[src/rtl/pc_sequencer_if.sv]
// pc_sequencer_if: control and address bundle between a fetch controller and pc_sequencer.
//   master : drives stall/branch/jump/call/ret requests and targets, reads PC and RAS status
//   slave  : the sequencer; consumes the requests, produces pc_out/pc_plus/pc_next and
//            the ras_empty/ras_full/ret_fault status
// ADDR_W must match the ADDR_W of the attached pc_sequencer.
interface pc_sequencer_if #(
   parameter int ADDR_W = 32
);
   logic              stall;
   logic              branch_taken;
   logic [ADDR_W-1:0] branch_target;
   logic              jump;
   logic              call;
   logic [ADDR_W-1:0] jump_target;
   logic              ret;
   logic [ADDR_W-1:0] pc_out;
   logic [ADDR_W-1:0] pc_plus;
   logic [ADDR_W-1:0] pc_next;
   logic              ras_empty;
   logic              ras_full;
   logic              ret_fault;

   modport master (
      output stall, branch_taken, branch_target, jump, call, jump_target, ret,
      input  pc_out, pc_plus, pc_next, ras_empty, ras_full, ret_fault
   );

   modport slave (
      input  stall, branch_taken, branch_target, jump, call, jump_target, ret,
      output pc_out, pc_plus, pc_next, ras_empty, ras_full, ret_fault
   );
endinterface

[src/rtl/pc_sequencer.sv]
// pc_sequencer: program-counter unit. Registers the fetch address and selects the next
// one from sequential step, branch, jump, call or return.
//   clk  : clock, all state changes on posedge
//   rst  : synchronous active-high reset (pc_out=RESET_VEC, RAS cleared, no fault)
//   bus  : pc_sequencer_if.slave
//          inputs  stall, branch_taken, branch_target, jump, call, jump_target, ret
//          outputs pc_out (registered), pc_plus (pc_out+STEP), pc_next (next pc_out),
//                  ras_empty, ras_full, ret_fault (registered 1-cycle pulse)
// Priority each cycle: rst > stall > ret > call > jump > branch_taken > sequential.
// Build option: define PC_RAS_EN to build the return-address stack (RAS_DEPTH entries,
// circular, oldest entry dropped on overflow). Without it call acts as jump, ret always
// takes the empty-stack path, ras_empty=1 and ras_full=0.
module pc_sequencer #(
   parameter int ADDR_W    = 32,
   parameter int STEP      = 1,
   parameter int RESET_VEC = 0,
   parameter int RAS_DEPTH = 4
) (
   input  logic            clk,
   input  logic            rst,
   pc_sequencer_if.slave   bus
);

   localparam logic [ADDR_W-1:0] STEP_V  = ADDR_W'(STEP);
   localparam logic [ADDR_W-1:0] RESET_V = ADDR_W'(RESET_VEC);

   if (RAS_DEPTH < 2) begin : g_bad_depth
      $error("pc_sequencer: RAS_DEPTH must be at least 2");
   end

   logic [ADDR_W-1:0] pc_q;
   logic [ADDR_W-1:0] pc_plus_c;
   logic [ADDR_W-1:0] pc_next_c;
   logic              ret_fault_q;
   logic              ras_empty_c;
   logic              ras_full_c;
   logic              ret_pop;
   logic [ADDR_W-1:0] ras_top;

   assign pc_plus_c = pc_q + STEP_V;

`ifdef PC_RAS_EN
   localparam int PTR_W = $clog2(RAS_DEPTH);
   localparam int CNT_W = $clog2(RAS_DEPTH + 1);
   localparam logic [PTR_W-1:0] PTR_MAX = PTR_W'(RAS_DEPTH - 1);
   localparam logic [CNT_W-1:0] CNT_MAX = CNT_W'(RAS_DEPTH);

   logic [ADDR_W-1:0] ras_mem [RAS_DEPTH];
   logic [PTR_W-1:0]  wr_ptr;     // next free slot; top of stack is the slot below it
   logic [CNT_W-1:0]  ras_cnt;
   logic [PTR_W-1:0]  top_ptr;
   logic [PTR_W-1:0]  inc_ptr;

   // explicit wrap so non-power-of-two depths stay circular
   assign top_ptr     = (wr_ptr == '0)      ? PTR_MAX : wr_ptr - 1'b1;
   assign inc_ptr     = (wr_ptr == PTR_MAX) ? '0      : wr_ptr + 1'b1;
   assign ras_empty_c = (ras_cnt == '0);
   assign ras_full_c  = (ras_cnt == CNT_MAX);
   assign ras_top     = ras_mem[top_ptr];
   assign ret_pop     = bus.ret && !ras_empty_c;

   always_ff @(posedge clk) begin
      if (rst) begin
         wr_ptr  <= '0;
         ras_cnt <= '0;
      end else if (!bus.stall) begin
         if (ret_pop && bus.call) begin
            // tail return: reuse the popped slot for the new link, depth unchanged
            ras_mem[top_ptr] <= pc_plus_c;
         end else if (ret_pop) begin
            wr_ptr  <= top_ptr;
            ras_cnt <= ras_cnt - 1'b1;
         end else if (bus.call) begin
            // when full this overwrites the oldest entry; count saturates
            ras_mem[wr_ptr] <= pc_plus_c;
            wr_ptr          <= inc_ptr;
            if (!ras_full_c) begin
               ras_cnt <= ras_cnt + 1'b1;
            end
         end
      end
   end
`else
   assign ras_empty_c = 1'b1;
   assign ras_full_c  = 1'b0;
   assign ret_pop     = 1'b0;
   assign ras_top     = '0;
`endif

   always_comb begin
      pc_next_c = pc_plus_c;
      if (rst) begin
         pc_next_c = RESET_V;
      end else if (bus.stall) begin
         pc_next_c = pc_q;
      end else if (bus.ret) begin
         pc_next_c = ret_pop ? ras_top : pc_plus_c;
      end else if (bus.call || bus.jump) begin
         pc_next_c = bus.jump_target;
      end else if (bus.branch_taken) begin
         pc_next_c = bus.branch_target;
      end
   end

   always_ff @(posedge clk) begin
      if (rst) begin
         pc_q        <= RESET_V;
         ret_fault_q <= 1'b0;
      end else begin
         pc_q        <= pc_next_c;
         ret_fault_q <= !bus.stall && bus.ret && ras_empty_c;
      end
   end

   assign bus.pc_out    = pc_q;
   assign bus.pc_plus   = pc_plus_c;
   assign bus.pc_next   = pc_next_c;
   assign bus.ras_empty = ras_empty_c;
   assign bus.ras_full  = ras_full_c;
   assign bus.ret_fault = ret_fault_q;

endmodule

[src/flat_wrapper.sv]
// flat-port wrapper written by rule: the top's interface ports become plain ports
module pc_sequencer_flat 
#(
   parameter int ADDR_W    = 32,
   parameter int STEP      = 1,
   parameter int RESET_VEC = 0,
   parameter int RAS_DEPTH = 4
)
  (clk, rst, bus_stall, bus_branch_taken, bus_branch_target, bus_jump, bus_call, bus_jump_target, bus_ret, bus_pc_out, bus_pc_plus, bus_pc_next, bus_ras_empty, bus_ras_full, bus_ret_fault);
  pc_sequencer_if #(.ADDR_W(ADDR_W)) bus_i ();
  input  logic clk;
  input  logic rst;
  input wire logic [$bits(bus_i.stall)-1:0] bus_stall;
  input wire logic [$bits(bus_i.branch_taken)-1:0] bus_branch_taken;
  input wire logic [$bits(bus_i.branch_target)-1:0] bus_branch_target;
  input wire logic [$bits(bus_i.jump)-1:0] bus_jump;
  input wire logic [$bits(bus_i.call)-1:0] bus_call;
  input wire logic [$bits(bus_i.jump_target)-1:0] bus_jump_target;
  input wire logic [$bits(bus_i.ret)-1:0] bus_ret;
  output wire logic [$bits(bus_i.pc_out)-1:0] bus_pc_out;
  output wire logic [$bits(bus_i.pc_plus)-1:0] bus_pc_plus;
  output wire logic [$bits(bus_i.pc_next)-1:0] bus_pc_next;
  output wire logic [$bits(bus_i.ras_empty)-1:0] bus_ras_empty;
  output wire logic [$bits(bus_i.ras_full)-1:0] bus_ras_full;
  output wire logic [$bits(bus_i.ret_fault)-1:0] bus_ret_fault;
  assign bus_i.stall = bus_stall;
  assign bus_i.branch_taken = bus_branch_taken;
  assign bus_i.branch_target = bus_branch_target;
  assign bus_i.jump = bus_jump;
  assign bus_i.call = bus_call;
  assign bus_i.jump_target = bus_jump_target;
  assign bus_i.ret = bus_ret;
  assign bus_pc_out = bus_i.pc_out;
  assign bus_pc_plus = bus_i.pc_plus;
  assign bus_pc_next = bus_i.pc_next;
  assign bus_ras_empty = bus_i.ras_empty;
  assign bus_ras_full = bus_i.ras_full;
  assign bus_ret_fault = bus_i.ret_fault;
  pc_sequencer #(.ADDR_W(ADDR_W), .STEP(STEP), .RESET_VEC(RESET_VEC), .RAS_DEPTH(RAS_DEPTH)) u_core (.clk(clk), .rst(rst), .bus(bus_i));
endmodule
[config.mk]
export PLATFORM = ihp-sg13g2
export DESIGN_NAME = pc_sequencer_flat
export DESIGN_NICKNAME = d
export VERILOG_FILES = /design/src/rtl/pc_sequencer_if.sv /design/src/rtl/pc_sequencer.sv /design/src/flat_wrapper.sv
export SDC_FILE = /design/constraint.sdc
export NUM_CORES = 1
export LEC_CHECK = 0
export BUFFER_PORTS_ARGS = -buffer_cell sg13g2_buf_1
export CAP_MARGIN = 40
export CORE_MARGIN = 20
export CORE_UTILIZATION = 25
export CTS_CLUSTER_DIAMETER = 50
export DETAILED_ROUTE_END_ITERATION = 8
export HOLD_SLACK_MARGIN = 0.05
export SYNTH_ARGS = -nofsm -noshare
export SYNTH_HDL_FRONTEND = slang
export SYNTH_SLANG_ARGS = --single-unit
[constraint.sdc]
create_clock -name clk -period 1.9 [get_ports clk]
set_clock_uncertainty 0.05 [all_clocks]
set_input_delay 0.57 -clock clk [delete_from_list [all_inputs] [get_ports clk]]
set_output_delay 0.57 -clock clk [all_outputs]
set_load 0.02 [all_outputs]
======== Word level (Yosys, flattened, before mapping) ========
Cells that the tools add are included.
storage, ports and cells
  register bits ........................... 33
operators by class
  add/subtract/negate cells ............... 1
  multiplexer cells ....................... 5
  reductions and logical operators ........ 3
operators by type and width
  operator                                       number
  2-to-1 mux 32 bit                              5
  adder 32 x 1 -> 32 bit, second input constant  1
  logical AND 1 bit                              1
  logical NOT 1 bit                              1
  logical OR 1 bit                               1

======== Logic depth before layout (Yosys ltp) ========
Gate-level depths: netlist of the first run.
  word-level depth ........................ 6
  gate-level depth with buffers ........... 8

======== Worst setup path before layout of the first run ========
OpenSTA, ideal clock, no wires.
  kind .................................... input port to output port
  from .................................... input port bus_branch_taken
  to ...................................... output port bus_pc_next[0]
  arrival time ............................ 1.551 ns
  data required time ...................... 1.280 ns
  setup slack ............................. -0.271 ns
  cell stages on the path ................. 7
  path buffers ............................ 3
  path through ............................ buf_1 nor3_1 or2_1 buf_2 buf_1 nor3_1 nor4_1
between the ends
  cells in the longest elaborated chain, start to end .. 5
RTL lines
  item                line                 RTL
  start: declaration  flat_wrapper.sv:14   input wire logic [$bits(bus_i.branch_taken)-1:0] bus_branch_taken;
  2-to-1 mux 32 bit   pc_sequencer.sv:100  end else if (bus.branch_taken) begin
  2-to-1 mux 32 bit   pc_sequencer.sv:98   end else if (bus.call || bus.jump) begin
  2-to-1 mux 32 bit   pc_sequencer.sv:96   end else if (bus.ret) begin
  2-to-1 mux 32 bit   pc_sequencer.sv:94   end else if (bus.stall) begin
  2-to-1 mux 32 bit   pc_sequencer.sv:92   if (rst) begin
  end: declaration    flat_wrapper.sv:22   output wire logic [$bits(bus_i.pc_next)-1:0] bus_pc_next;
No other way between the ends.

======== Final worst setup path of the first run ========
  from .................................... register u_core.pc_q[7] (netlist: u_core.bus.pc_out[7])
  to ...................................... output port bus_pc_next[28]
between the ends
  cells in the longest elaborated chain, start to end .. 6
RTL lines
  item                      line                 RTL
  start: declaration        pc_sequencer.sv:31   logic [ADDR_W-1:0] pc_q;
  start signal: assignment  pc_sequencer.sv:110  pc_q <= pc_next_c;
  adder 32 x 1 -> 32 bit *  pc_sequencer.sv:40   assign pc_plus_c = pc_q + STEP_V;
  2-to-1 mux 32 bit         pc_sequencer.sv:100
  2-to-1 mux 32 bit         pc_sequencer.sv:98
  2-to-1 mux 32 bit *       pc_sequencer.sv:96
  2-to-1 mux 32 bit *       pc_sequencer.sv:94
  2-to-1 mux 32 bit *       pc_sequencer.sv:92
Mark *: on every way between the ends. The rest lies on a longest branch, timed or not.

==> impl_summary.txt, run 1 <==
----------------------------------------------------
[Yosys]
  Top cells by instance count after synthesis ... sg13g2_o21ai_1 (59), sg13g2_nand3_1 (49), sg13g2_a21oi_1 (40)
  Post-synth top area cell ... sg13g2_dfrbpq_1
  Cells after synthesis ... 504
  Total of warnings raised by yosys ... 1
  Most frequently used flop master after synthesis ... sg13g2_dfrbpq_1
  FF+latch count, synth ... 33
  Top-count cell post-synth ... sg13g2_o21ai_1
  Cell area after synthesis ... 0.00623 mm2
  Netlist cell types ... 32
  Cell types occupying the most area after synthesis ... sg13g2_dfrbpq_1 (26%), sg13g2_o21ai_1 (8.6%), sg13g2_nand3_1 (7.1%), sg13g2_xnor2_1 (6.8%), sg13g2_a21oi_1 (5.8%)
  Post-synth top area share ... 25.9%
  Synthesized area per cell ... 12.4 um2
  Fraction of the yosys area taken by sequential cells ... 25.9%

[Timing]
  Total of endpoints with negative setup slack in the final report ... 57
  Pins over their fanout limit ... 0
  Number of pins exceeding their max-slew limit in the final report ... 0
  Slew at the pin with the worst max-slew slack ... 225 ps
  RSZ-0062 raised after global routing ... true
  Final worst-path setup slack ... -343 ps
  Clock period minus final worst setup slack ... 2240 ps
  Count of endpoints failing hold in the final timing report ... 0
  Max-Slew Margin vs Limit ... 91.0%
  Maximum frequency from static timing analysis ... 446 MHz
  Fraction of the cycle the final worst path needs ... 118%
  Min Hold Slack ... 361 ps

[Pwr]
  Switching part of the total ... 27.4%
  Net switching power of the design ... 0.000642 W
  Part of the total power dissipated in combinational logic ... 31.2%
  Pwr/cell area ... 205 mW/mm2
  Sequential Power Share ... 43.3%
  Internal portion of total power ... 0.00170 W
  Reported leakage power ... 893 nW
  Power, Total ... 0.00234 W
  Largest voltage drop on the vdd net ... 0.00382 V
  Clock network fraction of total power ... 25.5%

[Die]
  Die outline height ... 198 um
  Die footprint ... 0.0392 mm2
  Number of tapcells ... 0
  Core region area ... 0.0244 mm2
  Horizontal die dimension ... 198 um
  Row count ... 41
  Initial core utilization ... 25.6%
  Boundary pin count ... 170

[Placed design]
  DP Area ... 0.00913 mm2
  # placed instances ... 850
  HPWL after detailed placement ... 19,100 um
  Port bufs ... 167
  Final weighted congestion in routability-driven placement ... 0.565

[Setup path]
  Data required time at the worst endpoint ... 1280 ps
  Critical path fanouts, max ... 3
  Signal arrival time at the worst endpoint ... 1620 ps
  Logic depth of the worst register-to-register path ... 20
  Launching element type of the critical path ... register
  Start-to-end type of the worst setup path ... reg2out
  Category of the worst setup path capture point ... output pin

[Final layout]
  Fraction of layout cells with a size suffix above 1 ... 24.6%
  Fill count ... 1,514
  Cell area after layout ... 0.0114 mm2
  Total inserted antenna cells ... 0
  Non-filler instance count after layout ... 982
  Layout Nets ... 1,048
  Area grow syn2layout ... 83.2%
  Fraction of the core area covered by cells at the end of the flow ... 46.8%

[Routing]
  Number of detailed-route iterations in the first pass ... 4
  Remaining routing DRC violations ... 0
  ANT nets after route ... 0
  Routed length per placed instance ... 25.5 um
  Total detailed-routing wirelength ... 25,100 um
  Number of vias after detailed routing ... 5,208
  Average via count per standard cell ... 5.30
  Count of routing violations after the opening detailed-route iteration ... 288

[CTS]
  Total number of H-tree levels ... 3
  Clock latency of the later-clocked register in the worst-skew pair ... 180 ps
  CTS sink count ... 33
  Number of buffers on the longest clock path ... 2
  Clock slew seen by the registers of the worst setup and hold paths ... 30 ps
  Number of buffers created by CTS ... 9
  Buffer type at the clock tree root ... sg13g2_buf_8
  Hold buffers post-CTS ... 0
  Clock tree from TritonCTS ... built

[Status]
  Outcome ... finished, violations left
  Failing checks ... negative setup slack

[Global route]
  Via count of the first global-routing pass ... 5,308
  Maximum number of pins on one net before global-route repair ... 9
  Global Route Usage Sum ... 8.40%
  Global-route congestion overflow total ... 0
  Number of antenna violations at the first check in global routing ... 0
  First-pass GRT wire length ... 37,200 um

[Min path]
  Hold Path Cell Cnt ... 2
  Hold WC Path Type ... reg2reg

[Flow run]
  Max cap viols ... 0

----------------------------------------------------
-- state kept, by name, indices dropped and copies added, names as in the netlist --
name and count:
u_core.bus.pc_out 32, u_core.bus.ret_fault 1
-- worst max-delay path: stages, from the launching register on --
cell             delay [ps]
sg13g2_dfrbpq_1         180
sg13g2_nand3_1          160
sg13g2_buf_2            130
sg13g2_nor4_2           130
sg13g2_buf_2            120
sg13g2_buf_2             80
sg13g2_nand4_1          140
sg13g2_a221oi_1         230
sg13g2_buf_1            130
sg13g2_nor3_2            40
sg13g2_buf_2            110
-- path summary, 6_finish.rpt --
path / startpoint / endpoint / slack (ps)
worst min register to register: u_core.bus.pc_out[13] / u_core.bus.pc_out[13] / 360
worst min-delay path: u_core.bus.pc_out[13] / u_core.bus.pc_out[13] / 360
worst max register to register: u_core.bus.pc_out[7] / u_core.bus.pc_out[28] / -300
worst max-delay path: u_core.bus.pc_out[7] / bus_pc_next[28] / -340
-- per-stage QoR --
| step | worst slack (ps) | setup TNS [ps] |
|---|---|---|
| after floorplan | -114 | -569 |
| after global placement | -271 | -7950 |
| after detailed placement | -340 | -9230 |
| after CTS | -249 | -9950 |
| after global routing | -436 | -18140 |
| final | -343 | -12260 |
-- power by group through the flow --
stage	Combinational [W]	Sequential, W	Clock, W
after detailed placement	0.000557	0.00102	0
after global routing	0.000794	0.00102	0.000643
after CTS	0.000697	0.00101	0.000607
final	0.000732	0.00101	0.000597
after floorplan	0.000308	0.00105	0
after global placement	0.000553	0.00102	0
-- layout make-up --
class	count	area (um2)	share of cell area (%)
Multi-Input combinational cell	380	4290	37.5
Clock buffer	9	212	1.86
Inverter	31	171	1.49
Sequential cell	33	1630	14.2
Clock inverter	7	38.1	0.334
Tie cell	35	254	2.22
Timing Repair Buffer	487	4840	42.3
-- layout by cell type, fill, tap and decap left out, types with 4 or more instances in the layout --
cell type / n
sg13g2_nor2_1: 20
sg13g2_nand2_1: 28
sg13g2_nand3_1: 49
sg13g2_and2_1: 4
sg13g2_tiehi: 34
sg13g2_buf_16: 10
sg13g2_buf_2: 88
sg13g2_or2_1: 4
sg13g2_xnor2_1: 29
sg13g2_a21oi_2: 28
sg13g2_a221oi_1: 6
sg13g2_nor4_2: 10
sg13g2_nor3_1: 5
sg13g2_a21o_1: 13
sg13g2_buf_8: 52
sg13g2_nor3_2: 10
sg13g2_buf_4: 8
sg13g2_dfrbpq_1: 28
sg13g2_mux2_1: 12
sg13g2_nand2b_1: 6
sg13g2_a22oi_1: 12
sg13g2_and3_1: 4
sg13g2_a21oi_1: 12
sg13g2_or4_1: 6
sg13g2_nor2_2: 10
sg13g2_dfrbpq_2: 5
sg13g2_nand4_1: 21
sg13g2_buf_1: 338
sg13g2_o21ai_1: 59
sg13g2_inv_1: 37
sg13g2_nor4_1: 4
sg13g2_nand2_2: 12
-- logic make-up (layout without fill, tap and decap cells) --
| logic type | after synthesis | in the layout | synth area share, % |
|---|---|---|---|
| flip-flops | 33 | 33 | 25.9 |
| other | 2 | 35 | 0.233 |
| AND/OR/NAND/NOR | 206 | 206 | 30.9 |
| multiplexers | 13 | 13 | 3.78 |
| buffers and inverters | 89 | 534 | 11.4 |
| XOR/XNOR | 31 | 31 | 7.22 |
| AO/OA/AOI/OAI | 130 | 130 | 20.5 |
-- layer usage --
metal / track usage [%] / vias up / wire [um]
Metal1: - / 2722 / -
Metal2: 20.9 / 2330 / 12900
Metal3: 13.1 / 156 / 11000
Metal4: 0.489 / 0 / 1210
Metal5: 0 / - / 0
-- repair_timing --
| item | CTS | global route |
|---|---|---|
| endpoints found under the setup margin | 56 | 67 |
| endpoints found under the hold margin | 0 | 0 |
| setup buffers | 122 | 53 |
| resized for setup | 156 | 53 |
| pin swaps | 83 | 53 |
(Power assumes the default switching activity.)
==> run 2, diff against run 1 <==
BUFFER_PORTS_ARGS = unset   (was -buffer_cell sg13g2_buf_1)
DONT_BUFFER_PORTS = 1   (was unset)
==> impl_summary.txt, run 2 (synthesis results as in run 1) <==
----------------------------------------------------
[CTS]
  Clock slew seen by the registers of the worst setup and hold paths ... 30 ps (about the same)
  CTS sink count ... 33 (unchanged)
  Clock tree from TritonCTS ... built (unchanged)
  Total number of H-tree levels ... 3 (unchanged)
  Clock latency of the later-clocked register in the worst-skew pair ... 180 ps (about the same)
  Number of buffers on the longest clock path ... 2 (unchanged)
  Number of buffers created by CTS ... 9 (unchanged)
  Buffer type at the clock tree root ... sg13g2_buf_8 (unchanged)

[Routing]
  Number of vias after detailed routing ... 4,676 (was 5,208)
  Total detailed-routing wirelength ... 23,900 um (was 25,100 um)
  Number of detailed-route iterations in the first pass ... 5 (was 4)
  Routed length per placed instance ... 29.3 um (was 25.5 um)
  ANT nets after route ... 0 (unchanged)
  Remaining routing DRC violations ... 0 (unchanged)
  Count of routing violations after the opening detailed-route iteration ... 226 (was 288)
  Average via count per standard cell ... 5.73 (was 5.30)

[Final layout]
  Fraction of the core area covered by cells at the end of the flow ... 40.3% (was 46.8%)
  Area grow syn2layout ... 57.8% (was 83.2%)
  Max FFs per register ... 32 (unchanged)
  Most common cell after layout, fill and taps aside ... sg13g2_buf_1 (unchanged)
  Layout Nets ... 882 (was 1,048)
  Fraction of layout cells with a size suffix above 1 ... 25.7% (was 24.6%)
  Total inserted antenna cells ... 0 (unchanged)
  Most frequent cells in the layout ... sg13g2_buf_1 (200), sg13g2_buf_2 (63), sg13g2_o21ai_1 (59), sg13g2_nand3_1 (49), sg13g2_buf_8 (48) (was sg13g2_buf_1 (338), sg13g2_buf_2 (88), sg13g2_o21ai_1 (59), sg13g2_buf_8 (52), sg13g2_nand3_1 (49))

[Min path]
  Hold WC Path Type ... in2reg (was reg2reg)

[Global route]
  First-pass GRT wire length ... 33,600 um (was 37,200 um)
  Number of antenna violations at the first check in global routing ... 0 (unchanged)
  Via count of the first global-routing pass ... 4,533 (was 5,308)
  Global Route Usage Sum ... 7.78% (was 8.40%)
  Maximum number of pins on one net before global-route repair ... 44 (was 9)
  Global-route congestion overflow total ... 0 (unchanged)

[Timing]
  Fraction of the cycle the final worst path needs ... 116% (was 118%)
  Max-Slew Margin vs Limit ... 88.7% (was 91.0%)
  Maximum frequency from static timing analysis ... 455 MHz (was 446 MHz)
  RSZ-0062 raised after global routing ... true (unchanged)
  Final worst-path setup slack ... -298 ps (was -343 ps)
  Pins over their fanout limit ... 0 (unchanged)
  Slew at the pin with the worst max-slew slack ... 284 ps (was 225 ps)
  Count of endpoints failing hold in the final timing report ... 0 (unchanged)
  Total of endpoints with negative setup slack in the final report ... 55 (was 57)
  Number of pins exceeding their max-slew limit in the final report ... 0 (unchanged)
  Post-route setup TNS ... -7480 ps (was -12,260 ps)
  Clock period minus final worst setup slack ... 2200 ps (was 2240 ps)

[Setup path]
  Critical path fanouts, max ... 4 (was 3)
  Crit Reg-Reg Startpoint ... u_core.bus.pc_out[2] (was u_core.bus.pc_out[7])
  Launching element type of the critical path ... register (unchanged)
  Count of buffering cells on the critical path with inverters included ... 4 (was 5)
  Category of the worst setup path capture point ... output pin (unchanged)
  Signal arrival time at the worst endpoint ... 1580 ps (was 1620 ps)
  Critical register-to-register path endpoint ... u_core.bus.pc_out[18] (was u_core.bus.pc_out[28])
  Start-to-end type of the worst setup path ... reg2out (unchanged)
  Critical path, cell by cell ... nand3_1, buf_4, or4_1, buf_1, nor4_2, buf_2, mux2_1, o21ai_1, buf_2 (was nand3_1, buf_2, nor4_2, buf_2, buf_2, nand4_1, a221oi_1, buf_1, nor3_2, buf_2)
  Logic depth of the worst path, buffers included ... 9 (was 10)
  Setup crit end ... bus_pc_next[24] (was bus_pc_next[28])
  Master of the slowest instance on the critical path ... sg13g2_or4_1 (was sg13g2_a221oi_1)
  Top cell family by delay on the critical path ... buffers and inverters (unchanged)
  Logic depth of the worst register-to-register path ... 21 (was 20)
  Reg-to-reg setup timing slack ... -270 ps (was -300 ps)
  Maximum cell stage delay along the critical path ... 280 ps (was 230 ps)
  Crit path from ... u_core.bus.pc_out[2] (was u_core.bus.pc_out[7])
  Data required time at the worst endpoint ... 1280 ps (about the same)
  Crit path top cell by count ... sg13g2_buf_2 (unchanged)

[Placed design]
  Port bufs ... 0 (was 167)
  Final weighted congestion in routability-driven placement ... 0.577 (was 0.565)
  HPWL after detailed placement ... 18,200 um (was 19,100 um)
  Post-Place Worst Slack ... -213 ps (was -340 ps)

[Pwr]
  Largest voltage drop on the vdd net ... 0.00451 V (was 0.00382 V)
  Internal portion of total power ... 0.00159 W (was 0.00170 W)
  Clock network fraction of total power ... 27.5% (was 25.5%)
  Part of the total power dissipated in combinational logic ... 25.6% (was 31.2%)
  Pwr/cell area ... 220 mW/mm2 (was 205 mW/mm2)
  Switching part of the total ... 26.2% (was 27.4%)
  Net switching power of the design ... 0.000566 W (was 0.000642 W)
  Sequential Power Share ... 46.9% (was 43.3%)
  Reported leakage power ... 966 nW (was 893 nW)

[Die]
  Initial core utilization ... 25.6% (unchanged)
  Row count ... 41 (unchanged)
  Horizontal die dimension ... 198 um (unchanged)
  Core region area ... 0.0244 mm2 (unchanged)
  Number of tapcells ... 0 (unchanged)
  Die footprint ... 0.0392 mm2 (unchanged)
  Boundary pin count ... 170 (unchanged)
  Die outline height ... 198 um (unchanged)

[Status]
  Failing checks ... negative setup slack (unchanged)
  Outcome ... finished, violations left (unchanged)

[Flow run]
  Max cap viols ... 0 (unchanged)

----------------------------------------------------
[run 2: worst min path at each step]
stage	start	to	slack, ps	depth (start not counted)
after floorplan	u_core.bus.pc_out[12]	u_core.bus.pc_out[12]	340	2
after global placement	u_core.bus.pc_out[16]	u_core.bus.pc_out[16]	430	3
after detailed placement	u_core.bus.pc_out[16]	u_core.bus.pc_out[16]	430	3
after CTS	bus_ret	u_core.bus.ret_fault	420	1
after global routing	bus_ret	u_core.bus.ret_fault	420	1
final	rst	u_core.bus.pc_out[18]	420	1
[run 2: area by class of cell]
type | count | area [um2]
clock buffer | 9 | 212
clock inverter | 7 | 38.1
fill | 1623 | 14600
inverter | 31 | 169
multi-input combinational | 380 | 4220
sequential | 33 | 1630
tie | 35 | 254
timing repair buffer | 321 | 3310
[run 2: repair_timing]
item / in CTS / in global routing
hold buffers: 0 / 0
endpoints found under the setup margin: 56 / 63
setup buffers: 104 / 38
resized for setup: 44 / 83
pin swaps: 39 / 66
[run 2: per-layer routing]
| metal | track usage, % | vias up | routed length (um) |
|---|---|---|---|
| Metal1 | - | 2385 | - |
| Metal2 | 18.8 | 2116 | 12100 |
| Metal3 | 12.6 | 171 | 10600 |
| Metal4 | 0.478 | 4 | 1240 |
| Metal5 | 0 | - | 4 |
[run 2: metrics by stage]
stage	total power, W	cell area (um2)	cells	hold WS [ps]
3_5_place_dp	0.00150	8170	703	430
4_1_cts	0.00215	9380	815	425
2_1_floorplan	0.00136	6870	537	338
6_report	0.00216	9840	816	422
5_1_grt	0.00226	9840	816	421
3_3_place_gp	0.00150	8170	703	425
[run 2: power groups by stage]
stage	clock network, W	registers, W	logic, W
6_report	0.000594	0.00101	0.000553
2_1_floorplan	0	0.00105	0.000308
3_3_place_gp	0	0.00102	0.000477
3_5_place_dp	0	0.00102	0.000481
4_1_cts	0.000607	0.00101	0.000533
5_1_grt	0.000639	0.00102	0.000600
==> run 3, diff against run 2 <==
ABC_CLOCK_PERIOD_IN_PS = 2750   (was unset)
clock period = 2.75 ns   (was 1.9 ns; I/O delays follow)
==> impl_summary.txt, run 3 (synthesis results as in run 1) <==
----------------------------------------------------
[Setup path]
  Data required time at the worst endpoint ... 1880 ps (was 1280 ps)
  Start-to-end type of the worst setup path ... reg2out (unchanged)
  Logic depth of the worst register-to-register path ... 6 (was 21)
  Critical path, cell by cell ... and4_1, nand3_1, buf_1, nor4_1, a22oi_1, o21ai_1, buf_2 (was nand3_1, buf_4, or4_1, buf_1, nor4_2, buf_2, mux2_1, o21ai_1, buf_2)
  Master of the slowest instance on the critical path ... sg13g2_dfrbpq_1 (was sg13g2_or4_1)
  Signal arrival time at the worst endpoint ... 1750 ps (was 1580 ps)
  Critical register-to-register path endpoint ... u_core.bus.pc_out[23] (was u_core.bus.pc_out[18])
  Launching element type of the critical path ... register (unchanged)
  Count of buffering cells on the critical path with inverters included ... 2 (was 4)
  Logic depth of the worst path, buffers included ... 7 (was 9)
  Reg-to-reg setup timing slack ... 1120 ps (was -270 ps)
  Critical path fanouts, max ... 5 (was 4)
  Maximum cell stage delay along the critical path ... 290 ps (was 280 ps)
  Crit Reg-Reg Startpoint ... u_core.bus.pc_out[12] (was u_core.bus.pc_out[2])
  Top cell family by delay on the critical path ... simple AND/OR/NAND/NOR gates (was buffers and inverters)
  Category of the worst setup path capture point ... output pin (unchanged)
  Crit path from ... u_core.bus.pc_out[12] (was u_core.bus.pc_out[2])

[Die]
  Die outline height ... 198 um (unchanged)
  Core region area ... 0.0244 mm2 (unchanged)
  Initial core utilization ... 25.6% (unchanged)
  Horizontal die dimension ... 198 um (unchanged)
  Die footprint ... 0.0392 mm2 (unchanged)
  Row count ... 41 (unchanged)
  Number of tapcells ... 0 (unchanged)
  Boundary pin count ... 170 (unchanged)

[Timing]
  Slew at the pin with the worst max-slew slack ... 317 ps (was 284 ps)
  Pins over their fanout limit ... 0 (unchanged)
  RSZ-0062 raised after global routing ... false (was true)
  Maximum frequency from static timing analysis ... 381 MHz
  Number of pins exceeding their max-slew limit in the final report ... 0 (unchanged)
  Post-route setup TNS ... 0 ps (was -7480 ps)
  Fraction of the cycle the final worst path needs ... 95.5%
  Final worst-path setup slack ... 124 ps (was -298 ps)
  Total of endpoints with negative setup slack in the final report ... 0 (was 55)
  Count of endpoints failing hold in the final timing report ... 0 (unchanged)
  Max-Slew Margin vs Limit ... 87.4% (was 88.7%)
  Clock period minus final worst setup slack ... 2630 ps

[Routing]
  Count of routing violations after the opening detailed-route iteration ... 229 (was 226)
  Average via count per standard cell ... 6.43 (was 5.73)
  Metal3 layer wire length in the routed design ... 9590 um (was 10,600 um)
  Max layer used ... Metal5 (unchanged)
  ANT nets after route ... 0 (unchanged)
  Remaining routing DRC violations ... 0 (unchanged)
  Wire length on Metal2 ... 11,000 um (was 12,100 um)
  Total detailed-routing wirelength ... 21,000 um (was 23,900 um)
  Number of vias after detailed routing ... 3,750 (was 4,676)
  Routed length per placed instance ... 36.0 um (was 29.3 um)
  Routed length on Metal4 ... 357 um (was 1240 um)
  Number of detailed-route iterations in the first pass ... 4 (was 5)

[Final layout]
  Total inserted antenna cells ... 0 (unchanged)
  Most frequent cells in the layout ... sg13g2_o21ai_1 (59), sg13g2_nand3_1 (49), sg13g2_buf_1 (48), sg13g2_a21oi_1 (40) (was sg13g2_buf_1 (200), sg13g2_buf_2 (63), sg13g2_o21ai_1 (59), sg13g2_nand3_1 (49), sg13g2_buf_8 (48))
  Area grow syn2layout ... 12.5% (was 57.8%)
  Layout Nets ... 649 (was 882)
  Fraction of layout cells with a size suffix above 1 ... 9.61% (was 25.7%)
  Most common cell after layout, fill and taps aside ... sg13g2_o21ai_1 (was sg13g2_buf_1)
  Cell area after layout ... 0.00701 mm2 (was 0.00984 mm2)
  Fraction of the core area covered by cells at the end of the flow ... 28.7% (was 40.3%)
  Max FFs per register ... 32 (unchanged)
  Fill count ... 1,741 (was 1,623)

[Status]
  Outcome ... complete, no violations (was finished, violations left)

[Placed design]
  Port bufs ... 0 (unchanged)
  DP Area ... 0.00674 mm2 (was 0.00817 mm2)
  Post-Place Worst Slack ... 90.6 ps (was -213 ps)
  HPWL after detailed placement ... 17,600 um (was 18,200 um)
  Final weighted congestion in routability-driven placement ... 0.562 (was 0.577)

[Pwr]
  Power, Total ... 0.00138 W (was 0.00216 W)
  Reported leakage power ... 1100 nW (was 966 nW)
  Largest voltage drop on the vdd net ... 0.00533 V (was 0.00451 V)
  Pwr/cell area ... 197 mW/mm2 (was 220 mW/mm2)

[CTS]
  Clock tree from TritonCTS ... built (unchanged)
  Hold buffers post-CTS ... 0 (unchanged)
  Clock slew seen by the registers of the worst setup and hold paths ... 30 ps (about the same)
  Number of buffers on the longest clock path ... 2 (unchanged)
  Clock latency of the later-clocked register in the worst-skew pair ... 170 ps (was 180 ps)
  CTS sink count ... 33 (unchanged)
  Number of buffers created by CTS ... 9 (unchanged)
  Total number of H-tree levels ... 3 (unchanged)
  Buffer type at the clock tree root ... sg13g2_buf_8 (unchanged)

[Global route]
  Global Route Usage Sum ... 6.99% (was 7.78%)
  First-pass GRT wire length ... 29,500 um (was 33,600 um)
  Global-route congestion overflow total ... 0 (unchanged)
  Maximum number of pins on one net before global-route repair ... 44 (unchanged)
  Via count of the first global-routing pass ... 3,751 (was 4,533)
  Number of antenna violations at the first check in global routing ... 0 (unchanged)

[Flow run]
  Max cap viols ... 0 (unchanged)

[Min path]
  Endpoint of the worst hold-timing path ... u_core.bus.pc_out[8] (was u_core.bus.pc_out[18])
  Startpoint of the most critical hold path ... u_core.bus.pc_out[8] (was rst)
  Hold Path Cell Cnt ... 2 (was 1)
  Hold WC Path Type ... reg2reg (was in2reg)

----------------------------------------------------
-- run 3: how the worst max path moves through the flow --
stage,slack (ps),to
2_1_floorplan,70,bus_pc_next[0]
3_3_place_gp,110,bus_pc_next[16]
3_5_place_dp,90,bus_pc_next[19]
4_1_cts,70,bus_pc_next[17]
5_1_grt,0.1,bus_pc_next[16]
6_report,120,bus_pc_next[23]
-- run 3: area by class of cell --
type | count | area (um2) | area share, %
multi-input cells | 380 | 3900 | 55.6
flip-flops and latches | 33 | 1620 | 23.1
repair buffers | 88 | 820 | 11.7
tie cells | 35 | 254 | 3.62
clock buffers | 9 | 212 | 3.03
inverters | 31 | 169 | 2.41
clock inverters | 7 | 38.1 | 0.543
-- run 3: metrics by stage --
step                      cells  hold slack, ps
final                       583             361
after CTS                   581             400
after global placement      565             385
after detailed placement    565             390
after global routing        583             405
after floorplan             537             338
-- run 3: metal layers --
layer / global-route usage (%) / vias up
Metal1: - / 1918
Metal2: 17.3 / 1763
Metal3: 11.3 / 66
Metal4: 0 / 3
Metal5: 0 / -
-- run 3: what timing repair did --
action	CTS	global route
setup buffers	0	2
setup endpoints to repair	0	15
hold endpoints to repair	0	0
gates resized for setup	0	5
-- run 3: report_power, final --
group / total [W] / internal [W] / switching, W
Clock: 0.000407 / 0.000248 / 0.000158
Sequential: 0.000715 / 0.000687 / 0.0000280
Combinational: 0.000257 / 0.0000862 / 0.000171
-- run 3: tightest hold or removal path, stage by stage (launching register included) --
cell and delay, ps:
sg13g2_dfrbpq_2 240, sg13g2_o21ai_1 80, sg13g2_a21oi_1 60
